This design was run with a modified .lib file in place of the original IHP SG13G2 PDK's. Gate delays, capacitances and power were changed (see the excerpt below), so these are not the results of the original IHP SG13G2. The PDK's .lef, .gds and wire RC files are unchanged.

File: config.mk
export PLATFORM = ihp-sg13g2
export DESIGN_NAME = product_accumulator_flat
export DESIGN_NICKNAME = d
export VERILOG_FILES = /design/src/rtl/product_accumulator_if.sv /design/src/rtl/product_accumulator.sv /design/src/flat_wrapper.sv
export SDC_FILE = /design/constraint.sdc
export NUM_CORES = 1
export LEC_CHECK = 0
export BUFFER_PORTS_ARGS = -buffer_cell sg13g2_buf_2
export CAP_MARGIN = 20
export CELL_PAD_IN_SITES_DETAIL_PLACEMENT = 1
export CELL_PAD_IN_SITES_GLOBAL_PLACEMENT = 1
export CORE_UTILIZATION = 40
export CTS_CLUSTER_SIZE = 6
export DETAILED_ROUTE_END_ITERATION = 8
export LIB_FILES = /design/modified/sg13g2_stdcell_typ_1p20V_25C.lib
export PLACE_DENSITY_LB_ADDON = 0.1
export SETUP_SLACK_MARGIN = 0.3
export SLEW_MARGIN = 20
export SYNTH_ARGS = -nofsm -noshare
export SYNTH_HDL_FRONTEND = slang
export SYNTH_SLANG_ARGS = --single-unit
File: constraint.sdc
create_clock -name clk -period 4.4 [get_ports clk]
set_clock_uncertainty 0.1 [all_clocks]
set_input_delay 0.88 -clock clk [delete_from_list [all_inputs] [get_ports clk]]
set_output_delay 0.88 -clock clk [all_outputs]
set_load 0.01 [all_outputs]
File: src/rtl/product_accumulator_if.sv
// Valid/ready bus pair for product_accumulator: product stream in, Q15 result out.
// The slave modport is the accumulator side; the master modport is its environment.
interface product_accumulator_if;
    logic signed [31:0] P;
    logic               p_valid;
    logic               p_ready;
    logic signed [15:0] Y;
    logic               y_sat;
    logic               y_valid;
    logic               y_ready;

    modport slave (
        input  P,
        input  p_valid,
        output p_ready,
        output Y,
        output y_sat,
        output y_valid,
        input  y_ready
    );

    modport master (
        output P,
        output p_valid,
        input  p_ready,
        input  Y,
        input  y_sat,
        input  y_valid,
        output y_ready
    );
endinterface

File: src/rtl/product_accumulator.sv
// Sums N_TAPS signed 32-bit products per frame and emits one saturated Q15 result.
// Optional round-half-up before the output shift: define PRODUCT_ACC_ROUND_EN.
module product_accumulator #(
    parameter int N_TAPS    = 8,
    parameter int ACC_W     = 40,
    parameter int OUT_SHIFT = 15
) (
    input  logic                 clk,
    input  logic                 rst_n,
    input  logic                 clr,
    product_accumulator_if.slave bus
);

    localparam int CNT_W = (N_TAPS > 2) ? $clog2(N_TAPS) : 1;
    localparam logic [CNT_W-1:0] CNT_ZERO = {CNT_W{1'b0}};
    localparam logic [CNT_W-1:0] CNT_ONE  = {{(CNT_W-1){1'b0}}, 1'b1};
    localparam logic [CNT_W-1:0] LAST_IDX = CNT_W'(N_TAPS - 1);
    localparam logic signed [ACC_W-1:0] ACC_ZERO = {ACC_W{1'b0}};
    localparam logic signed [ACC_W:0] SAT_MAX = {{(ACC_W-15){1'b0}}, 16'h7FFF};
    localparam logic signed [ACC_W:0] SAT_MIN = {{(ACC_W-15){1'b1}}, 16'h8000};
`ifdef PRODUCT_ACC_ROUND_EN
    localparam logic signed [ACC_W:0] RND_BIAS = {{ACC_W{1'b0}}, 1'b1} << (OUT_SHIFT - 1);
`endif

    typedef enum logic [0:0] {
        ST_ACCUM = 1'b0,
        ST_OUT   = 1'b1
    } state_t;

    state_t                   state_r;
    logic [CNT_W-1:0]         count_r;
    logic signed [ACC_W-1:0]  acc_r;
    logic [15:0]              y_r;
    logic                     y_sat_r;
    logic                     y_valid_r;

    logic signed [ACC_W-1:0]  p_ext_s;
    logic signed [ACC_W-1:0]  base_s;
    logic signed [ACC_W-1:0]  sum_s;
    logic signed [ACC_W:0]    wide_s;
    logic signed [ACC_W:0]    shifted_s;
    logic [16:0]              sat_res_s;

    // Clip to the signed 16-bit range; MSB of the result flags clipping.
    function automatic logic [16:0] sat16(input logic signed [ACC_W:0] v);
        logic [16:0] r;
        if (v > SAT_MAX) begin
            r = {1'b1, 16'h7FFF};
        end else if (v < SAT_MIN) begin
            r = {1'b1, 16'h8000};
        end else begin
            r = {1'b0, v[15:0]};
        end
        return r;
    endfunction

    // Running sum including the presented product, and its scaled/saturated form.
    always_comb begin
        p_ext_s = {{(ACC_W-32){bus.P[31]}}, bus.P};
        if (count_r == CNT_ZERO) begin
            base_s = ACC_ZERO;
        end else begin
            base_s = acc_r;
        end
        sum_s = base_s + p_ext_s;
`ifdef PRODUCT_ACC_ROUND_EN
        wide_s = {sum_s[ACC_W-1], sum_s} + RND_BIAS;
`else
        wide_s = {sum_s[ACC_W-1], sum_s};
`endif
        shifted_s = wide_s >>> OUT_SHIFT;
        sat_res_s = sat16(shifted_s);
    end

    // Frame FSM: accumulate products, then hold the result until taken.
    always_ff @(posedge clk or negedge rst_n) begin
        if (!rst_n) begin
            state_r   <= ST_ACCUM;
            count_r   <= CNT_ZERO;
            acc_r     <= ACC_ZERO;
            y_r       <= 16'h0000;
            y_sat_r   <= 1'b0;
            y_valid_r <= 1'b0;
        end else if (clr) begin
            // Abort wins over any accept or result handshake in the same cycle.
            state_r   <= ST_ACCUM;
            count_r   <= CNT_ZERO;
            acc_r     <= ACC_ZERO;
            y_valid_r <= 1'b0;
        end else begin
            case (state_r)
                ST_ACCUM: begin
                    if (bus.p_valid) begin
                        if (count_r == LAST_IDX) begin
                            y_r       <= sat_res_s[15:0];
                            y_sat_r   <= sat_res_s[16];
                            y_valid_r <= 1'b1;
                            count_r   <= CNT_ZERO;
                            acc_r     <= ACC_ZERO;
                            state_r   <= ST_OUT;
                        end else begin
                            acc_r   <= sum_s;
                            count_r <= count_r + CNT_ONE;
                        end
                    end else begin
                        acc_r <= acc_r;
                    end
                end
                ST_OUT: begin
                    if (bus.y_ready) begin
                        y_valid_r <= 1'b0;
                        state_r   <= ST_ACCUM;
                    end else begin
                        y_valid_r <= 1'b1;
                    end
                end
                default: begin
                    state_r   <= ST_ACCUM;
                    count_r   <= CNT_ZERO;
                    acc_r     <= ACC_ZERO;
                    y_valid_r <= 1'b0;
                end
            endcase
        end
    end

    // p_ready decodes state only; held low while reset is asserted.
    assign bus.p_ready = rst_n & (state_r == ST_ACCUM);
    assign bus.Y       = y_r;
    assign bus.y_sat   = y_sat_r;
    assign bus.y_valid = y_valid_r;

endmodule

File: src/flat_wrapper.sv
// flat-port wrapper written by rule: the top's interface ports become plain ports
module product_accumulator_flat 
#(
    parameter int N_TAPS    = 8,
    parameter int ACC_W     = 40,
    parameter int OUT_SHIFT = 15
)
  (clk, rst_n, clr, bus_P, bus_p_valid, bus_p_ready, bus_Y, bus_y_sat, bus_y_valid, bus_y_ready);
  product_accumulator_if bus_i ();
  input  logic clk;
  input  logic rst_n;
  input  logic clr;
  input wire logic [$bits(bus_i.P)-1:0] bus_P;
  input wire logic [$bits(bus_i.p_valid)-1:0] bus_p_valid;
  output wire logic [$bits(bus_i.p_ready)-1:0] bus_p_ready;
  output wire logic [$bits(bus_i.Y)-1:0] bus_Y;
  output wire logic [$bits(bus_i.y_sat)-1:0] bus_y_sat;
  output wire logic [$bits(bus_i.y_valid)-1:0] bus_y_valid;
  input wire logic [$bits(bus_i.y_ready)-1:0] bus_y_ready;
  assign bus_i.P = bus_P;
  assign bus_i.p_valid = bus_p_valid;
  assign bus_p_ready = bus_i.p_ready;
  assign bus_Y = bus_i.Y;
  assign bus_y_sat = bus_i.y_sat;
  assign bus_y_valid = bus_i.y_valid;
  assign bus_i.y_ready = bus_y_ready;
  product_accumulator #(.N_TAPS(N_TAPS), .ACC_W(ACC_W), .OUT_SHIFT(OUT_SHIFT)) u_core (.clk(clk), .rst_n(rst_n), .clr(clr), .bus(bus_i));
endmodule
File: ihp-sg13g2_excerpts/config.mk
# Some lines of ihp-sg13g2/config.mk
# A value set with ?= is a default, which the design's own settings replace.
export DONT_USE_CELLS += \
sg13g2_lgcp_1 \
sg13g2_sighold \
sg13g2_slgcp_1 \
sg13g2_dfrbp_2
export MIN_ROUTING_LAYER    ?= Metal2
export MAX_ROUTING_LAYER    ?= Metal5
File: ihp-sg13g2_excerpts/tech.lef
# Some lines of ihp-sg13g2/lef/sg13g2_tech.lef
LAYER Metal2
  TYPE ROUTING ;
  DIRECTION VERTICAL ;
  PITCH 0.48 ;
  WIDTH 0.20 ;
END Metal2
LAYER Metal3
  TYPE ROUTING ;
  DIRECTION HORIZONTAL ;
  PITCH 0.42 ;
  WIDTH 0.20 ;
END Metal3
LAYER Metal4
  TYPE ROUTING ;
  DIRECTION VERTICAL ;
  PITCH 0.48 ;
  WIDTH 0.20 ;
END Metal4
LAYER Metal5
  TYPE ROUTING ;
  DIRECTION HORIZONTAL ;
  PITCH 0.42 ;
  WIDTH 0.20 ;
END Metal5
# Some lines of ihp-sg13g2/lef/sg13g2_stdcell.lef
SITE CoreSite
  CLASS CORE ;
  SIZE 0.48 BY 3.78 ;
END CoreSite
File: ihp-sg13g2_excerpts/setRC.tcl
# Some lines of ihp-sg13g2/setRC.tcl
# Resistance in kohm and capacitance in pF, per um of wire. Final timing uses extracted values instead.
set_layer_rc -layer Metal2 -resistance 2.53519E-03 -capacitance 1.69121E-04
set_layer_rc -layer Metal3 -resistance 1.54329E-03 -capacitance 1.82832E-04
set_layer_rc -layer Metal4 -resistance 6.31424E-04 -capacitance 1.66454E-04
set_layer_rc -layer Metal5 -resistance 6.84051E-04 -capacitance 8.57431E-05
set_wire_rc -signal -resistance 2.07259E-03 -capacitance 1.73072E-04
set_wire_rc -clock -resistance 2.48603E-03 -capacitance 1.44812E-04
File: ihp-sg13g2_excerpts/modified/cells.lib
/* modified .lib (not the original values) */
/* An excerpt, not the whole library; the values are the modified ones that the flow read. Cells:
   for some kinds of gate, the type with the most total area after synthesis of the first run. Some
   cells of the worst setup path after layout of the first run are included. Some of that path's
   arcs have their delay table, with only the index points near the path's slews and loads. Of an
   arc's conditions, only those that set its delay on the path are kept. Further tables are
   examples, with their first few index points only. Everything else is left out. */
/* /design/modified/sg13g2_stdcell_typ_1p20V_25C.lib (modified) */
library (sg13g2_stdcell_typ_1p20V_25C) {
  delay_model : table_lookup;
  capacitive_load_unit (1,pf);
  leakage_power_unit : "1pW";
  time_unit : "1ns";
  voltage_unit : "1V";
  input_threshold_pct_fall : 50;
  input_threshold_pct_rise : 50;
  nom_voltage : 1.2;
  output_threshold_pct_fall : 50;
  output_threshold_pct_rise : 50;
  slew_lower_threshold_pct_fall : 20;
  slew_lower_threshold_pct_rise : 20;
  slew_upper_threshold_pct_fall : 80;
  slew_upper_threshold_pct_rise : 80;
  power_lut_template (POWER_7x7ds1) {
    variable_1 : input_transition_time;
    variable_2 : total_output_net_capacitance;
  }
  lu_table_template (TIMING_DELAY_7x7ds1) {
    variable_1 : input_net_transition;
    variable_2 : total_output_net_capacitance;
  }
  power_lut_template (passive_POWER_7x1ds1) {
    variable_1 : input_transition_time;
  }
  cell (sg13g2_a21o_1) {
    area : 12.7008;
    pin (X) {
      direction : "output";
      function : "((A1*A2)+B1)";
      timing () {
        related_pin : "A2";
        timing_sense : positive_unate;
        timing_type : combinational;
        when : "!B1";
        cell_fall (TIMING_DELAY_7x7ds1) {
          index_1 ("0.0186, 0.0966");
          index_2 ("0.001, 0.0234");
          values ( \
            "0.131724, 0.216193", \
            "0.172663, 0.257994" \
          );
        }
      }
    }
    pin (A1) {
      direction : "input";
      capacitance : 0.00366873;
      rise_capacitance : 0.00365847;
      fall_capacitance : 0.00367901;
    }
    pin (A2) {
      direction : "input";
      capacitance : 0.00378991;
      rise_capacitance : 0.00384938;
      fall_capacitance : 0.00373043;
    }
    pin (B1) {
      direction : "input";
      capacitance : 0.0035527;
      rise_capacitance : 0.00363955;
      fall_capacitance : 0.00346587;
    }
  }
  cell (sg13g2_a21oi_1) {
    area : 9.072;
    cell_leakage_power : 83.5682;
    pin (Y) {
      direction : "output";
      function : "!((A1*A2)+B1)";
    }
    pin (A1) {
      direction : "input";
      capacitance : 0.00406879;
      rise_capacitance : 0.00403099;
      fall_capacitance : 0.00410659;
    }
    pin (A2) {
      direction : "input";
      capacitance : 0.00411681;
      rise_capacitance : 0.00417936;
      fall_capacitance : 0.00405427;
    }
    pin (B1) {
      direction : "input";
      capacitance : 0.00388569;
      rise_capacitance : 0.00398088;
      fall_capacitance : 0.00379052;
    }
  }
  cell (sg13g2_and2_1) {
    area : 9.072;
    cell_leakage_power : 199.535;
    pin (X) {
      direction : "output";
      function : "(A*B)";
      timing () {
        related_pin : "A";
        timing_sense : positive_unate;
        timing_type : combinational;
        cell_rise (TIMING_DELAY_7x7ds1) {
          index_1 ("0.0186, 0.0966");
          index_2 ("0.001, 0.0234, 0.039");
          values ( \
            "0.0457453, 0.0932066, 0.123362", \
            "0.0679562, 0.116089, 0.146192" \
          );
        }
      }
    }
    pin (A) {
      direction : "input";
      capacitance : 0.00310192;
      rise_capacitance : 0.00310413;
      fall_capacitance : 0.0030997;
    }
    pin (B) {
      direction : "input";
      capacitance : 0.00309407;
      rise_capacitance : 0.00315919;
      fall_capacitance : 0.00302894;
    }
  }
  cell (sg13g2_buf_1) {
    area : 7.2576;
    cell_leakage_power : 159.96;
    pin (X) {
      direction : "output";
      function : "A";
      timing () {
        related_pin : "A";
        timing_sense : positive_unate;
        timing_type : combinational;
        cell_fall (TIMING_DELAY_7x7ds1) {
          index_1 ("0.0186, 0.0966");
          index_2 ("0.001, 0.0234, 0.039, 0.0648");
          values ( \
            "0.0563872, 0.115443, 0.152768, 0.21418", \
            "0.091465, 0.152086, 0.189481, 0.250942" \
          );
        }
      }
    }
    pin (A) {
      direction : "input";
      capacitance : 0.0024671;
      rise_capacitance : 0.00249908;
      fall_capacitance : 0.00243511;
    }
  }
  cell (sg13g2_buf_2) {
    area : 9.072;
    pin (X) {
      direction : "output";
      function : "A";
      timing () {
        related_pin : "A";
        timing_sense : positive_unate;
        timing_type : combinational;
        cell_fall (TIMING_DELAY_7x7ds1) {
          index_1 ("0.0186, 0.0966, 0.174");
          index_2 ("0.001, 0.0468, 0.078");
          values ( \
            "0.065321, 0.131148, 0.168745", \
            "0.104142, 0.171359, 0.209048", \
            "0.129665, 0.19892, 0.236773" \
          );
        }
      }
    }
    pin (A) {
      direction : "input";
      capacitance : 0.00285499;
      rise_capacitance : 0.00290267;
      fall_capacitance : 0.00280732;
    }
  }
  cell (sg13g2_dfrbpq_1) {
    area : 48.9888;
    cell_leakage_power : 724.933;
    pin (Q) {
      direction : "output";
      function : "IQ";
      timing () {
        related_pin : "CLK";
        timing_sense : non_unate;
        timing_type : rising_edge;
        cell_rise (TIMING_DELAY_7x7ds1) {
          index_1 ("0.0186, 0.0966, 0.174");
          index_2 ("0.001, 0.0234, 0.039");
          values ( \
            "0.181322, 0.257005, 0.307252", \
            "0.224904, 0.301254, 0.351635", \
            "0.25468, 0.33089, 0.381258" \
          );
        }
      }
    }
    pin (CLK) {
      direction : "input";
      capacitance : 0.00307434;
      rise_capacitance : 0.00329598;
      fall_capacitance : 0.00281577;
      internal_power () {
        rise_power (passive_POWER_7x1ds1) {
          index_1 ("0.0186, 0.0966, 0.174");
          values ( \
            "0.0133666, 0.0128992, 0.0129311" \
          );
        }
      }
    }
    pin (D) {
      direction : "input";
      capacitance : 0.00157578;
      rise_capacitance : 0.00156458;
      fall_capacitance : 0.00158699;
    }
    pin (RESET_B) {
      direction : "input";
      capacitance : 0.00564619;
      rise_capacitance : 0.00565721;
      fall_capacitance : 0.005637;
    }
    ff (IQ,IQN) {
      clear : "RESET_B'";
      clocked_on : "CLK";
      next_state : "D";
    }
  }
  cell (sg13g2_inv_1) {
    area : 5.4432;
    cell_leakage_power : 44.1022;
    pin (Y) {
      direction : "output";
      function : "!(A)";
      timing () {
        related_pin : "A";
        timing_sense : negative_unate;
        timing_type : combinational;
        cell_rise (TIMING_DELAY_7x7ds1) {
          index_1 ("0.0186, 0.0966");
          index_2 ("0.001, 0.0234, 0.039");
          values ( \
            "0.0248833, 0.102725, 0.155046", \
            "0.0481984, 0.154129, 0.208534" \
          );
        }
      }
    }
    pin (A) {
      direction : "input";
      capacitance : 0.00312552;
      rise_capacitance : 0.00318193;
      fall_capacitance : 0.00306912;
    }
  }
  cell (sg13g2_mux2_1) {
    area : 18.144;
    cell_leakage_power : 283.29;
    pin (X) {
      direction : "output";
      function : "(!S*A0)+(S*A1)";
      timing () {
        related_pin : "A0";
        timing_sense : positive_unate;
        timing_type : combinational;
        cell_rise (TIMING_DELAY_7x7ds1) {
          index_1 ("0.0186, 0.0966");
          index_2 ("0.001, 0.0234, 0.039");
          values ( \
            "0.0653205, 0.123709, 0.160411", \
            "0.0946831, 0.153347, 0.190128" \
          );
        }
      }
    }
    pin (A0) {
      direction : "input";
      capacitance : 0.00367033;
      rise_capacitance : 0.00372637;
      fall_capacitance : 0.00361427;
    }
    pin (A1) {
      direction : "input";
      capacitance : 0.00380769;
      rise_capacitance : 0.00386351;
      fall_capacitance : 0.00375186;
    }
    pin (S) {
      direction : "input";
      capacitance : 0.00666641;
      rise_capacitance : 0.0067275;
      fall_capacitance : 0.00660532;
    }
  }
  cell (sg13g2_nand2_1) {
    area : 7.2576;
    cell_leakage_power : 68.2463;
    pin (Y) {
      direction : "output";
      function : "!(A*B)";
      internal_power () {
        related_pin : "B";
        rise_power (POWER_7x7ds1) {
          index_1 ("0.0186, 0.0966, 0.174");
          index_2 ("0.001, 0.0234");
          values ( \
            "0.00312658, 0.00336306", \
            "0.00288207, 0.00314487", \
            "0.00306854, 0.00304603" \
          );
        }
      }
    }
    pin (A) {
      direction : "input";
      capacitance : 0.00383829;
      rise_capacitance : 0.00389376;
      fall_capacitance : 0.00378281;
    }
    pin (B) {
      direction : "input";
      capacitance : 0.0039609;
      rise_capacitance : 0.00411772;
      fall_capacitance : 0.00380407;
    }
  }
  cell (sg13g2_nand4_1) {
    area : 10.8864;
    pin (Y) {
      direction : "output";
      function : "!(A*B*C*D)";
      timing () {
        related_pin : "D";
        timing_sense : negative_unate;
        timing_type : combinational;
        cell_rise (TIMING_DELAY_7x7ds1) {
          index_1 ("0.0966, 0.174");
          index_2 ("0.001, 0.0234, 0.039");
          values ( \
            "0.0756879, 0.161232, 0.211188", \
            "0.0980628, 0.202055, 0.256372" \
          );
        }
        cell_fall (TIMING_DELAY_7x7ds1) {
          index_1 ("0.174, 0.3294");
          index_2 ("0.001, 0.0234");
          values ( \
            "0.14168, 0.351048", \
            "0.170789, 0.396497" \
          );
        }
      }
    }
    pin (A) {
      direction : "input";
      capacitance : 0.00381847;
      rise_capacitance : 0.00386029;
      fall_capacitance : 0.00377664;
    }
    pin (B) {
      direction : "input";
      capacitance : 0.00400375;
      rise_capacitance : 0.00413228;
      fall_capacitance : 0.00387521;
    }
    pin (C) {
      direction : "input";
      capacitance : 0.00402866;
      rise_capacitance : 0.0041741;
      fall_capacitance : 0.00388323;
    }
    pin (D) {
      direction : "input";
      capacitance : 0.00398912;
      rise_capacitance : 0.00415129;
      fall_capacitance : 0.00382697;
    }
  }
  cell (sg13g2_nor2_1) {
    area : 7.2576;
    cell_leakage_power : 97.8497;
    pin (Y) {
      direction : "output";
      function : "!(A+B)";
    }
    pin (A) {
      direction : "input";
      capacitance : 0.0044698;
      rise_capacitance : 0.0044279;
      fall_capacitance : 0.00451169;
    }
    pin (B) {
      direction : "input";
      capacitance : 0.00429102;
      rise_capacitance : 0.00439937;
      fall_capacitance : 0.00418265;
    }
  }
  cell (sg13g2_nor4_2) {
    area : 21.7728;
    pin (Y) {
      direction : "output";
      function : "!(A+B+C+D)";
      timing () {
        related_pin : "C";
        timing_sense : negative_unate;
        timing_type : combinational;
        cell_fall (TIMING_DELAY_7x7ds1) {
          index_1 ("0.3294, 0.6408");
          index_2 ("0.001, 0.0468");
          values ( \
            "0.105941, 0.247015", \
            "0.136524, 0.337007" \
          );
        }
      }
    }
    pin (A) {
      direction : "input";
      capacitance : 0.00846555;
      rise_capacitance : 0.00836775;
      fall_capacitance : 0.00856334;
    }
    pin (B) {
      direction : "input";
      capacitance : 0.00840423;
      rise_capacitance : 0.00837872;
      fall_capacitance : 0.00842971;
    }
    pin (C) {
      direction : "input";
      capacitance : 0.00833793;
      rise_capacitance : 0.00837922;
      fall_capacitance : 0.00829664;
    }
    pin (D) {
      direction : "input";
      capacitance : 0.00813494;
      rise_capacitance : 0.00840646;
      fall_capacitance : 0.00786341;
    }
  }
  cell (sg13g2_o21ai_1) {
    area : 9.072;
    cell_leakage_power : 168.431;
    pin (Y) {
      direction : "output";
      function : "!((A1+A2)*B1)";
      timing () {
        related_pin : "A2";
        timing_sense : negative_unate;
        timing_type : combinational;
        cell_fall (TIMING_DELAY_7x7ds1) {
          index_1 ("0.0186, 0.0966, 0.174");
          index_2 ("0.001, 0.0234, 0.039");
          values ( \
            "0.0283121, 0.0962446, 0.142459", \
            "0.0450472, 0.121494, 0.168305", \
            "0.0541953, 0.142309, 0.19134" \
          );
        }
      }
      internal_power () {
        related_pin : "B1";
        rise_power (POWER_7x7ds1) {
          index_1 ("0.0186, 0.0966, 0.174");
          index_2 ("0.001, 0.0234, 0.039");
          values ( \
            "0.00212315, 0.002767, 0.00275744", \
            "0.00193088, 0.00247109, 0.00251995", \
            "0.00211677, 0.00228974, 0.00246069" \
          );
        }
      }
    }
    pin (A1) {
      direction : "input";
      capacitance : 0.00475389;
      rise_capacitance : 0.00488449;
      fall_capacitance : 0.00462328;
    }
    pin (A2) {
      direction : "input";
      capacitance : 0.00471025;
      rise_capacitance : 0.00497383;
      fall_capacitance : 0.00444666;
    }
    pin (B1) {
      direction : "input";
      capacitance : 0.00452558;
      rise_capacitance : 0.00465246;
      fall_capacitance : 0.00439869;
    }
  }
  cell (sg13g2_or2_1) {
    area : 9.072;
    cell_leakage_power : 130.98;
    pin (X) {
      direction : "output";
      function : "(A+B)";
      timing () {
        related_pin : "A";
        timing_sense : positive_unate;
        timing_type : combinational;
        cell_rise (TIMING_DELAY_7x7ds1) {
          index_1 ("0.0186, 0.0966, 0.174");
          index_2 ("0.001, 0.0234, 0.039");
          values ( \
            "0.055803, 0.121118, 0.164116", \
            "0.0925951, 0.158428, 0.201479", \
            "0.116322, 0.183015, 0.226026" \
          );
        }
      }
    }
    pin (A) {
      direction : "input";
      capacitance : 0.00301187;
      rise_capacitance : 0.00300035;
      fall_capacitance : 0.00302339;
    }
    pin (B) {
      direction : "input";
      capacitance : 0.00280249;
      rise_capacitance : 0.00286573;
      fall_capacitance : 0.00273923;
    }
  }
  cell (sg13g2_xnor2_1) {
    area : 14.5152;
    cell_leakage_power : 268.778;
    pin (Y) {
      direction : "output";
      function : "!(A^B)";
      timing () {
        related_pin : "A";
        timing_sense : non_unate;
        timing_type : combinational;
        cell_rise (TIMING_DELAY_7x7ds1) {
          index_1 ("0.0186, 0.0966, 0.174");
          index_2 ("0.001, 0.0234");
          values ( \
            "0.0630995, 0.216241", \
            "0.0950478, 0.253556", \
            "0.114895, 0.285786" \
          );
        }
      }
    }
    pin (A) {
      direction : "input";
      capacitance : 0.00601532;
      rise_capacitance : 0.00605083;
      fall_capacitance : 0.0059798;
    }
    pin (B) {
      direction : "input";
      capacitance : 0.00544449;
      rise_capacitance : 0.00546728;
      fall_capacitance : 0.0054217;
    }
  }
}
Results with the modified .lib:
* Word level (Yosys, flattened, before mapping)
Cells that the tools add are included.
Cells by class: mux-type cells 20, reduce and logical (&&, ||, !) cells 5, bitwise gates (word level) 3, $add $sub $neg 2, eq/ne operators 4, $lt $le $gt $ge 2
Operators with widths (count):
- 40-bit two-way mux | 5
- 40-bit by 32-bit adder with 40-bit output | 1
- 17-bit two-way mux | 2
- 25-bit by 16-bit greater-than comparator with 1-bit output, second input constant | 1
- 25-bit by 16-bit less-than comparator with 1-bit output, second input constant | 1
- 3-bit two-way mux | 4
- 1-bit two-way mux | 7
- 1-bit one-hot mux with 2 select lines | 2
- 2-bit AND reduction | 2
- 4-bit AND reduction | 1
- 3-bit by 1-bit adder with 3-bit output, second input constant | 1
- 3-bit equality test, second input constant | 1
- 3-bit logical NOT | 1
- 3-bit by 2-bit != test with 1-bit output, second input constant | 1
- 3-bit != test, second input constant | 1
- 2-bit != test, second input constant | 1
- 1-bit inverter | 2
- 2-bit nonzero test | 1
- 1-bit bitwise AND | 1
Storage, ports and cells: flip-flop bits (word level) 62, input port bits 37, word-level logic and storage cells 42

* Depth between registers and ports, before layout
Gate-level depths: netlist of the first run.
word-level depth 7, mapped depth 20, mapped depth without buffers 13

* Worst setup path after synthesis of the first run
No wires, ideal clock.
path kind input to register, from in bus_P[11], to reg u_core.y_r[9], in the netlist u_core.bus.Y[9], stages 16, buffers on the path 3, required time 4.162 ns, arrival time 3.443 ns, path slack 0.719 ns, setup time 0.138 ns, cell sequence buf_8 > a21o_1 > a221oi_1 > nor4_1 > nand4_1 > a221oi_1 > or3_2 > a21o_2 > a221oi_1 > nand2b_2 > nor4_1 > nand4_1 > buf_4 > buf_8 > a21oi_1 > o21ai_1
Between the ends: cells in the longest elaborated chain, start to end 4
Ends and longest elaborated chain:
- from (decl) | line flat_wrapper.sv:13 | input wire logic [$bits(bus_i.P)-1:0] bus_P;
- 40-bit by 32-bit adder with 40-bit output * | line product_accumulator.sv:65 | sum_s = base_s + p_ext_s;
- 25-bit by 16-bit less-than comparator with 1-bit output | line product_accumulator.sv:49 | end else if (v < SAT_MIN) begin
- 17-bit two-way mux | line product_accumulator.sv:49
- 17-bit two-way mux * | line product_accumulator.sv:47 | if (v > SAT_MAX) begin
- to (signal assigned) | line product_accumulator.sv:95 | y_r <= sat_res_s[15:0];
- to (decl) | line product_accumulator.sv:33 | logic [15:0] y_r;
Every way passes the cells marked *; elsewhere a longest branch is shown, timed or not. A chain may end at the register's enable or synchronous reset.

* Worst setup path after layout of the first run
from in bus_P[8], to reg u_core.y_r[14], in the netlist u_core.bus.Y[14]
The elaborated chain is that of the path after synthesis.

* Use of the excerpt's cells after synthesis of the first run
Instances and area:
- dfrbpq_1 | count 62, area 3037.3 um^2
- o21ai_1 | count 151, area 1369.9 um^2
- nand2_1 | count 111, area 805.6 um^2
- xnor2_1 | count 48, area 696.7 um^2
- buf_1 | count 78, area 566.1 um^2
- nor2_1 | count 76, area 551.6 um^2
- a21oi_1 | count 57, area 517.1 um^2
- and2_1 | count 46, area 417.3 um^2
- a21o_1 | count 29, area 368.3 um^2
- inv_1 | count 46, area 250.4 um^2
- buf_2 | count 19, area 172.4 um^2
- nand4_1 | count 15, area 163.3 um^2
- or2_1 | count 17, area 154.2 um^2
- mux2_1 | count 4, area 72.6 um^2
- nor4_2 | count 1, area 21.8 um^2
- other types (22) | count 272, area 3173.5 um^2
- all cells | count 1032, area 12338.0 um^2

* Slew, load and delay along the final worst setup path of the first run
Loads are pin plus wire capacitance. Wire resistance can move a delay away from a plain table lookup.
Launch: path kind input to register, arrival at the input port 0.8800 ns
Arc by arc:
- buf_2 | arc A->X, transitions fall->fall, input wire delay 0.0000 ns, slew at the input 0.0001 ns, load capacitance 0.0208 pF, cell delay 0.0844 ns, arrival at the output 0.9644 ns
- a21o_1 | arc A2->X, transitions fall->fall, input wire delay 0.0002 ns, slew at the input 0.0462 ns, load capacitance 0.0100 pF, cell delay 0.1801 ns, arrival at the output 1.1446 ns
- a221oi_1 | arc A2->Y, transitions fall->rise, input wire delay 0.0001 ns, slew at the input 0.0610 ns, load capacitance 0.0177 pF, cell delay 0.3721 ns, arrival at the output 1.5169 ns
- nor4_2 | arc C->Y, transitions rise->fall, input wire delay 0.0003 ns, slew at the input 0.3626 ns, load capacitance 0.0139 pF, cell delay 0.1505 ns, arrival at the output 1.6677 ns
- nand4_1 | arc D->Y, transitions fall->rise, input wire delay 0.0002 ns, slew at the input 0.1044 ns, load capacitance 0.0099 pF, cell delay 0.1125 ns, arrival at the output 1.7805 ns
- a221oi_1 | arc A2->Y, transitions rise->fall, input wire delay 0.0001 ns, slew at the input 0.1042 ns, load capacitance 0.0049 pF, cell delay 0.1430 ns, arrival at the output 1.9235 ns
- buf_2 | arc A->X, transitions fall->fall, input wire delay 0.0000 ns, slew at the input 0.1323 ns, load capacitance 0.0158 pF, cell delay 0.1377 ns, arrival at the output 2.0613 ns
- buf_1 | arc A->X, transitions fall->fall, input wire delay 0.0004 ns, slew at the input 0.0421 ns, load capacitance 0.0215 pF, cell delay 0.1213 ns, arrival at the output 2.1830 ns
- o21ai_1 | arc A1->Y, transitions fall->rise, input wire delay 0.0002 ns, slew at the input 0.0800 ns, load capacitance 0.0097 pF, cell delay 0.1089 ns, arrival at the output 2.2921 ns
- nand3_1 | arc A->Y, transitions rise->fall, input wire delay 0.0001 ns, slew at the input 0.0945 ns, load capacitance 0.0044 pF, cell delay 0.1024 ns, arrival at the output 2.3946 ns
- a221oi_1 | arc A2->Y, transitions fall->rise, input wire delay 0.0000 ns, slew at the input 0.0801 ns, load capacitance 0.0208 pF, cell delay 0.4189 ns, arrival at the output 2.8135 ns
- nand2_1 | arc A->Y, transitions rise->fall, input wire delay 0.0002 ns, slew at the input 0.4140 ns, load capacitance 0.0044 pF, cell delay 0.1331 ns, arrival at the output 2.9468 ns
- nor4_1 | arc D->Y, transitions fall->rise, input wire delay 0.0000 ns, slew at the input 0.1076 ns, load capacitance 0.0076 pF, cell delay 0.2012 ns, arrival at the output 3.1480 ns
- nand4_1 | arc D->Y, transitions rise->fall, input wire delay 0.0001 ns, slew at the input 0.2171 ns, load capacitance 0.0040 pF, cell delay 0.1784 ns, arrival at the output 3.3265 ns
- buf_2 | arc A->X, transitions fall->fall, input wire delay 0.0000 ns, slew at the input 0.1494 ns, load capacitance 0.0325 pF, cell delay 0.1684 ns, arrival at the output 3.4949 ns
- buf_1 | arc A->X, transitions fall->fall, input wire delay 0.0007 ns, slew at the input 0.0690 ns, load capacitance 0.0438 pF, cell delay 0.1875 ns, arrival at the output 3.6831 ns
- a21oi_1 | arc A2->Y, transitions fall->rise, input wire delay 0.0006 ns, slew at the input 0.1503 ns, load capacitance 0.0105 pF, cell delay 0.2041 ns, arrival at the output 3.8878 ns
- o21ai_1 | arc A2->Y, transitions rise->fall, input wire delay 0.0002 ns, slew at the input 0.1690 ns, load capacitance 0.0047 pF, cell delay 0.0682 ns, arrival at the output 3.9562 ns
At the end point: arrival time 3.9562 ns, required time 4.4988 ns, path slack 0.5426 ns

Results with the modified .lib:
==> results of run 1 <==
[layout by cell type (no fill, tap or decap), types with 4 or more instances in the layout]
cell,netlist,final
a21o_1,29,29
a21oi_1,57,57
a221oi_1,22,22
a22oi_1,46,46
and2_1,46,46
and3_1,7,7
and4_1,5,5
buf_1,78,111
buf_16,1,16
buf_2,19,61
dfrbpq_1,62,62
inv_1,46,48
mux2_1,4,4
nand2_1,111,111
nand2b_1,11,11
nand3_1,41,41
nand4_1,15,15
nor2_1,76,76
nor2b_1,57,57
nor3_1,13,13
nor4_1,11,9
o21ai_1,151,151
or2_1,17,17
or4_1,5,5
xnor2_1,48,48
xor2_1,24,24
[cells by family after synthesis]
| family | count (synthesis) | share of synthesized area |
|---|---|---|
| muxes | 4 | 0.00588 |
| xor gates and xnor gates | 72 | 0.0847 |
| and+or+nand+nor | 426 | 0.301 |
| DFF | 62 | 0.246 |
| AOI/OAI and AO/OA | 308 | 0.253 |
| buffers and inverters | 160 | 0.110 |
[flip-flops by register name, indices dropped and copies added, names as in the netlist]
| register | cells |
|---|---|
| u_core.bus.y_sat | 1 |
| u_core.state_r | 1 |
| u_core.bus.y_valid | 1 |
| u_core.bus.Y | 16 |
| u_core.acc_r | 40 |
| u_core.count_r | 3 |
[cell type report]
cell class | count | share of cell area
Multi-Input combinational cell | 810 | 0.594
Sequential cell | 62 | 0.227
Timing Repair Buffer | 174 | 0.104
Clock buffer | 17 | 0.0559
Inverter | 46 | 0.0187
Clock inverter | 2 | 0.000812
[per-stage QoR]
step                setup WS (ns)  utilization  cell area [um2]  total power [mW]  instances
finish                      0.543        0.440            13400              2.29       1111
global route                0.240        0.440            13400              2.38       1111
CTS                         0.403        0.437            13300              2.30       1105
detailed placement         0.0916        0.413            12600              1.55       1086
global placement            0.177        0.413            12600              1.54       1086
floorplan                   0.719            -            12300              1.44       1032
[timing repair]
| action | 4_1_cts | 5_1_grt |
|---|---|---|
| endpoints found under the hold margin | 0 | 0 |
| gates resized for setup | 0 | 2 |
| setup buffers | 0 | 6 |
| setup endpoints to repair | 0 | 17 |
[power breakdown]
group          switching (mW)  total [mW]  internal (mW)
logic                   0.333       0.534          0.200
clock network           0.241       0.741          0.499
registers              0.0374        1.01          0.975
[metal layers]
| layer | up-vias | GRT usage | routed length [um] |
|---|---|---|---|
| Metal1 | 3741 | - | - |
| Metal4 | 0 | 0.00110 | 558 |
| Metal5 | - | 0 | 0 |
| Metal2 | 3312 | 0.238 | 16800 |
| Metal3 | 95 | 0.147 | 13600 |
[tightest hold or removal path, stage by stage (launching register included)]
cell and delay [ns]:
dfrbpq_1 0.20, nand2_1 0.05, o21ai_1 0.03
[how the worst max path moves through the flow]
stage                                   to  slack [ns]       from  cells past startpoint
final                     u_core.bus.Y[14]        0.54   bus_P[8]                     18
after CTS                 u_core.bus.Y[14]        0.40   bus_P[8]                     17
after global placement     u_core.bus.Y[7]        0.18   bus_P[8]                     17
after global routing      u_core.bus.Y[14]        0.24   bus_P[8]                     18
after detailed placement   u_core.bus.Y[4]        0.09   bus_P[8]                     17
after floorplan            u_core.bus.Y[9]        0.72  bus_P[11]                     16
==> run_results.csv, run 1 <==
group,metric,value,unit
clock_tree,cts-root-buf,"buf_8",
logic_synthesis,ys_top_cells_by_area,"dfrbpq_1 25%, o21ai_1 11%, nand2_1 6.5%",
power,p_per_area,171,mW/mm2
critical_path,r2r_setup_slack,0.65,ns
detailed_routing,vias,7148,
detailed_routing,initialDrtViolationCount,292,
floorplan,dieHeight,211,um
power,ir_drop,9.46,mV
global_route,antenna_found_initial,0,
worst_hold_path,holdPathEnd,"u_core.bus.Y[8]",
clock_tree,clock-sinks,62,
logic_synthesis,netlist.area_leader.share,0.246,
sta,tns,0,ns
clock_tree,htree_levels,4,
logic_synthesis,syn_area,0.0123,mm2
logic_synthesis,ys_top_cells_by_count,"151 x o21ai_1, 111 x nand2_1, 78 x buf_1",
worst_hold_path,min_path_cells,2,
run_status,status,"complete, but fails checks",
global_route,overflow,0,
layout,seqCellArea,0.00304,mm2
global_route,grt_max_degree,17,
logic_synthesis,yosys_register_bits,62,
sta,fmax,259,MHz
sta,fin_crit_sh,0.877,
run,cap_violations,0,
detailed_routing,viasPerCell,6.43,
critical_path,max_stage_delay,0.42,ns
critical_path,critPathKind,"input pin to flip-flop",
clock_tree,cts_hold_buffers,0,
worst_hold_path,worstHoldStart,"u_core.bus.Y[8]",
detailed_routing,routed_wirelength,31000,um
global_route,grtUsageTotal,0.0941,
logic_synthesis,syn_area_per_cell,12.0,um2
sta,finalMaxSlewViolations,0,
placement,dp_hpwl,24500,um
layout,multi_input_area,0.00797,mm2
clock_tree,clk_path_buf_depth,2,
critical_path,worstReg2RegStart,"u_core.count_r[0]",
global_route,grt_pass1_wl,48800,um
critical_path,critical_path.startpoint_type,"input pin",
critical_path,worst_ep_arrival_time,3.96,ns
critical_path,path_cells,"buf_2 -> a21o_1 -> a221oi_1 -> nor4_2 -> nand4_1 -> a221oi_1 -> buf_2 -> buf_1 -> o21ai_1 -> nand3_1 -> a221oi_1 -> nand2_1 -> nor4_1 -> nand4_1 -> buf_2 -> buf_1 -> a21oi_1 -> o21ai_1",
layout,area_growth,8.62,%
floorplan,coreArea,0.0305,mm2
clock_tree,cts_tree,"built",
detailed_routing,ant_nets,0,
critical_path,rr_worst_depth,18,
global_route,grt_pass1_vias,7532,
detailed_routing,post_drt_wl_per_cell,27.9,um
floorplan,die_w,211,um
critical_path,cpMaxStageDelayCell,"a221oi_1",
detailed_routing,drc_errors,0,
floorplan,tapCellCount,0,
sta,worst_pin_slew,0.478,ns
placement,routabilityCongestion,0.466,
floorplan,rows,46,
layout,nets,1148,
power,p_leak,1190,nW
critical_path,worstPathMaxFanout,8,
logic_synthesis,yosysMostFrequentCell,"o21ai_1",
critical_path,timing.rr.end,"u_core.bus.Y[14]",
logic_synthesis,seq_area_frac_synth,0.246,
clock_tree,clock_latency,0.34,ns
sta,rsz0062_at_grt,"yes",
sta,holdWs,0.224,ns
sta,setup_viol,0,
floorplan,dieArea,0.0444,mm2
layout,drive_gt1_frac,0.0828,
layout,fill_cells,2304,
floorplan,io_pins,56,
detailed_routing,first_pass_iters,5,
sta,slew_headroom,0.809,
worst_hold_path,hp-class,"flip-flop to flip-flop",
logic_synthesis,syn-num-nets,1069,
floorplan,start_util,0.405,
logic_synthesis,yosys_warnings,1,
placement,port_buffers,55,
sta,drv_fanout,1,
critical_path,crit_required,4.50,ns
logic_synthesis,synth.distinct_cells,37,
logic_synthesis,synth_top_cell_by_area,"dfrbpq_1",
logic_synthesis,synthCells,1032,
critical_path,cp_num_buf_inv,5,
sta,hold_violations,0,
layout,diodes,0,
clock_tree,clkTransAtPathRegs,0.03,ns
clock_tree,cts_buffers,17,
critical_path,cpLargestDelayFamily,"compound AO/OA/AOI/OAI gates",
sta,period_minus_slack,3.86,ns
run_status,failed_checks,"max-fanout violations",
logic_synthesis,synth_ff_type,"dfrbpq_1",
critical_path,endpoint_kind,"flip-flop",
(Power assumes the default switching activity.)
==> run 2, diff against run 1 <==
- CTS_BUF_LIST: not set -> sg13g2_buf_8
- GPL_TIMING_DRIVEN: not set -> 0
Results with the modified .lib:
==> run_results.csv, run 2 (same netlist as run 1, synthesis figures left out) <==
group,metric,value,unit
run_status,status,"complete, but fails checks",
run_status,failed_checks,"max-fanout violations",
critical_path,crit_required,4.42,ns
detailed_routing,initialDrtViolationCount,459,
detailed_routing,viasPerCell,6.44,
placement,routabilityCongestion,0.464,
sta,fmax,244,MHz
floorplan,dieArea,0.0444,mm2
layout,multi_input_area,0.00803,mm2
global_route,grt-busiest-layer,"Metal2",
global_route,use_metal2,0.277,
sta,setup_viol,0,
global_route,grt_pass1_vias,8067,
critical_path,worst_ep_arrival_time,4.11,ns
global_route,grtUsageTotal,0.111,
layout,seqCellArea,0.00304,mm2
floorplan,dieHeight,211,um
detailed_routing,first_pass_iters,4,
critical_path,worstPathMaxFanout,7,
floorplan,start_util,0.405,
sta,worst_pin_slew,0.488,ns
sta,period_minus_slack,4.09,ns
run,cap_violations,0,
sta,drv_fanout,1,
detailed_routing,vias,7901,
floorplan,io_pins,56,
clock_tree,cts_buffers,17,
sta,rsz0062_at_grt,"yes",
detailed_routing,ant_nets,0,
worst_hold_path,holdPathEnd,"u_core.bus.Y[8]",
sta,finalMaxSlewViolations,0,
critical_path,startpoint,"bus_P[1]",
sta,hold_violations,0,
floorplan,die_w,211,um
critical_path,r2r_setup_slack,0.43,ns
layout,nets,1263,
critical_path,cp_common_cell,"buf_1",
global_route,grtUsagemetal4,0.00359,
critical_path,critPathKind,"input pin to flip-flop",
placement,dp_hpwl,28600,um
clock_tree,clk_path_buf_depth,2,
critical_path,worstReg2RegStart,"u_core.count_r[0]",
critical_path,max_stage_delay,0.22,ns
clock_tree,cts_hold_buffers,0,
worst_hold_path,worstHoldStart,"u_core.bus.Y[8]",
global_route,grt_pass1_wl,56100,um
clock_tree,clock-sinks,62,
critical_path,cpMaxStageDelayCell,"a221oi_1",
worst_hold_path,min_path_cells,2,
layout,largest_reg_flops,40,
sta,worst_slack,0.309,ns
critical_path,endpoint_kind,"flip-flop",
clock_tree,clock_latency,0.26,ns
placement,port_buffers,35,
floorplan,rows,46,
global_route,overflow,0,
detailed_routing,drc_errors,0,
critical_path,cpLargestDelayFamily,"buffers and inverters",
critical_path,cp_num_buf_inv,17,
sta,tns,0,ns
critical_path,timing.rr.end,"u_core.acc_r[35]",
global_route,antenna_found_initial,0,
power,p_leak,1120,nW
global_route,grtUsagemetal3,0.175,
layout,final_cell_mix,"180 x buf_1, 151 x o21ai_1, 108 x nand2_1, 79 x buf_2, 76 x nor2_1",
placement,dp_slack,-0.740,ns
global_route,grt_max_degree,17,
clock_tree,htree_levels,4,
sta,slew_headroom,0.805,
clock_tree,clkTransAtPathRegs,0.03,ns
power,p_per_area,147,mW/mm2
layout,area_growth,16.3,%
layout,largest-register,"u_core.acc_r",
floorplan,tapCellCount,0,
layout,fill_cells,2350,
layout,diodes,0,
clock_tree,cts_tree,"built",
critical_path,rr_worst_depth,30,
floorplan,coreArea,0.0305,mm2
power,ir_drop,6.26,mV
sta,fin_crit_sh,0.930,
layout,final_common_cell,"buf_1",
detailed_routing,routed_wirelength,37400,um
detailed_routing,post_drt_wl_per_cell,30.5,um
critical_path,critical_path.startpoint_type,"input pin",
clock_tree,cts-root-buf,"buf_8",
layout,drive_gt1_frac,0.121,
worst_hold_path,hp-class,"flip-flop to flip-flop",
run 2: report_power, final:
part / total (mW) / internal [mW] / switching [mW]
clock network: 0.459 / 0.257 / 0.201
registers: 0.984 / 0.974 / 0.00987
logic: 0.668 / 0.253 / 0.414
run 2: how the worst max path moves through the flow:
stage / endpoint / slack [ns] / depth (start not counted)
finish: u_core.acc_r[35] / 0.31 / 28
floorplan: u_core.bus.Y[9] / 0.72 / 16
global placement: u_core.bus.Y[0] / -0.23 / 17
detailed placement: u_core.bus.Y[9] / -0.74 / 19
global route: u_core.acc_r[35] / 0.17 / 29
CTS: u_core.bus.Y[9] / 0.29 / 21
run 2: what timing repair did:
item,4_1_cts,5_1_grt
pin swaps,12,26
endpoints found under the setup margin,43,28
endpoints found under the hold margin,0,0
resized for setup,25,33
gates cloned,0,0
setup buffers,30,24
run 2: through the flow:
step           instances  hold slack (ns)   util  power [mW]  cell area [um2]
2_1_floorplan       1032            0.229      -        1.44            12300
3_5_place_dp        1153            0.214  0.436        1.61            13300
3_3_place_gp        1067            0.209  0.415        1.57            12700
6_report            1226            0.220  0.471        2.11            14400
4_1_cts             1202            0.224  0.460        2.09            14000
5_1_grt             1226            0.238  0.471        2.20            14400
run 2: layout make-up:
cell class / instances / area share
flip-flops and latches: 62 / 0.212
inverters: 46 / 0.0174
clock inverters: 2 / 0.000758
plain buffers: 114 / 0.0785
repair buffers: 175 / 0.104
clock buffers: 17 / 0.0279
multi-input cells: 810 / 0.559
run 2: layer usage:
metal / vias up / routed length, um
Metal5: - / 49
Metal3: 177 / 16500
Metal2: 3756 / 19500
Metal4: 2 / 1290
Metal1: 3966 / -
run 2: worst reg2reg max path, delay by kind of cell (launching register included):
kind	cells	stage delay, ns
buffers and inverters	20	2.04
AND/OR/NAND/NOR	4	0.75
AO/OA/AOI/OAI	6	0.72
flip-flops	1	0.24
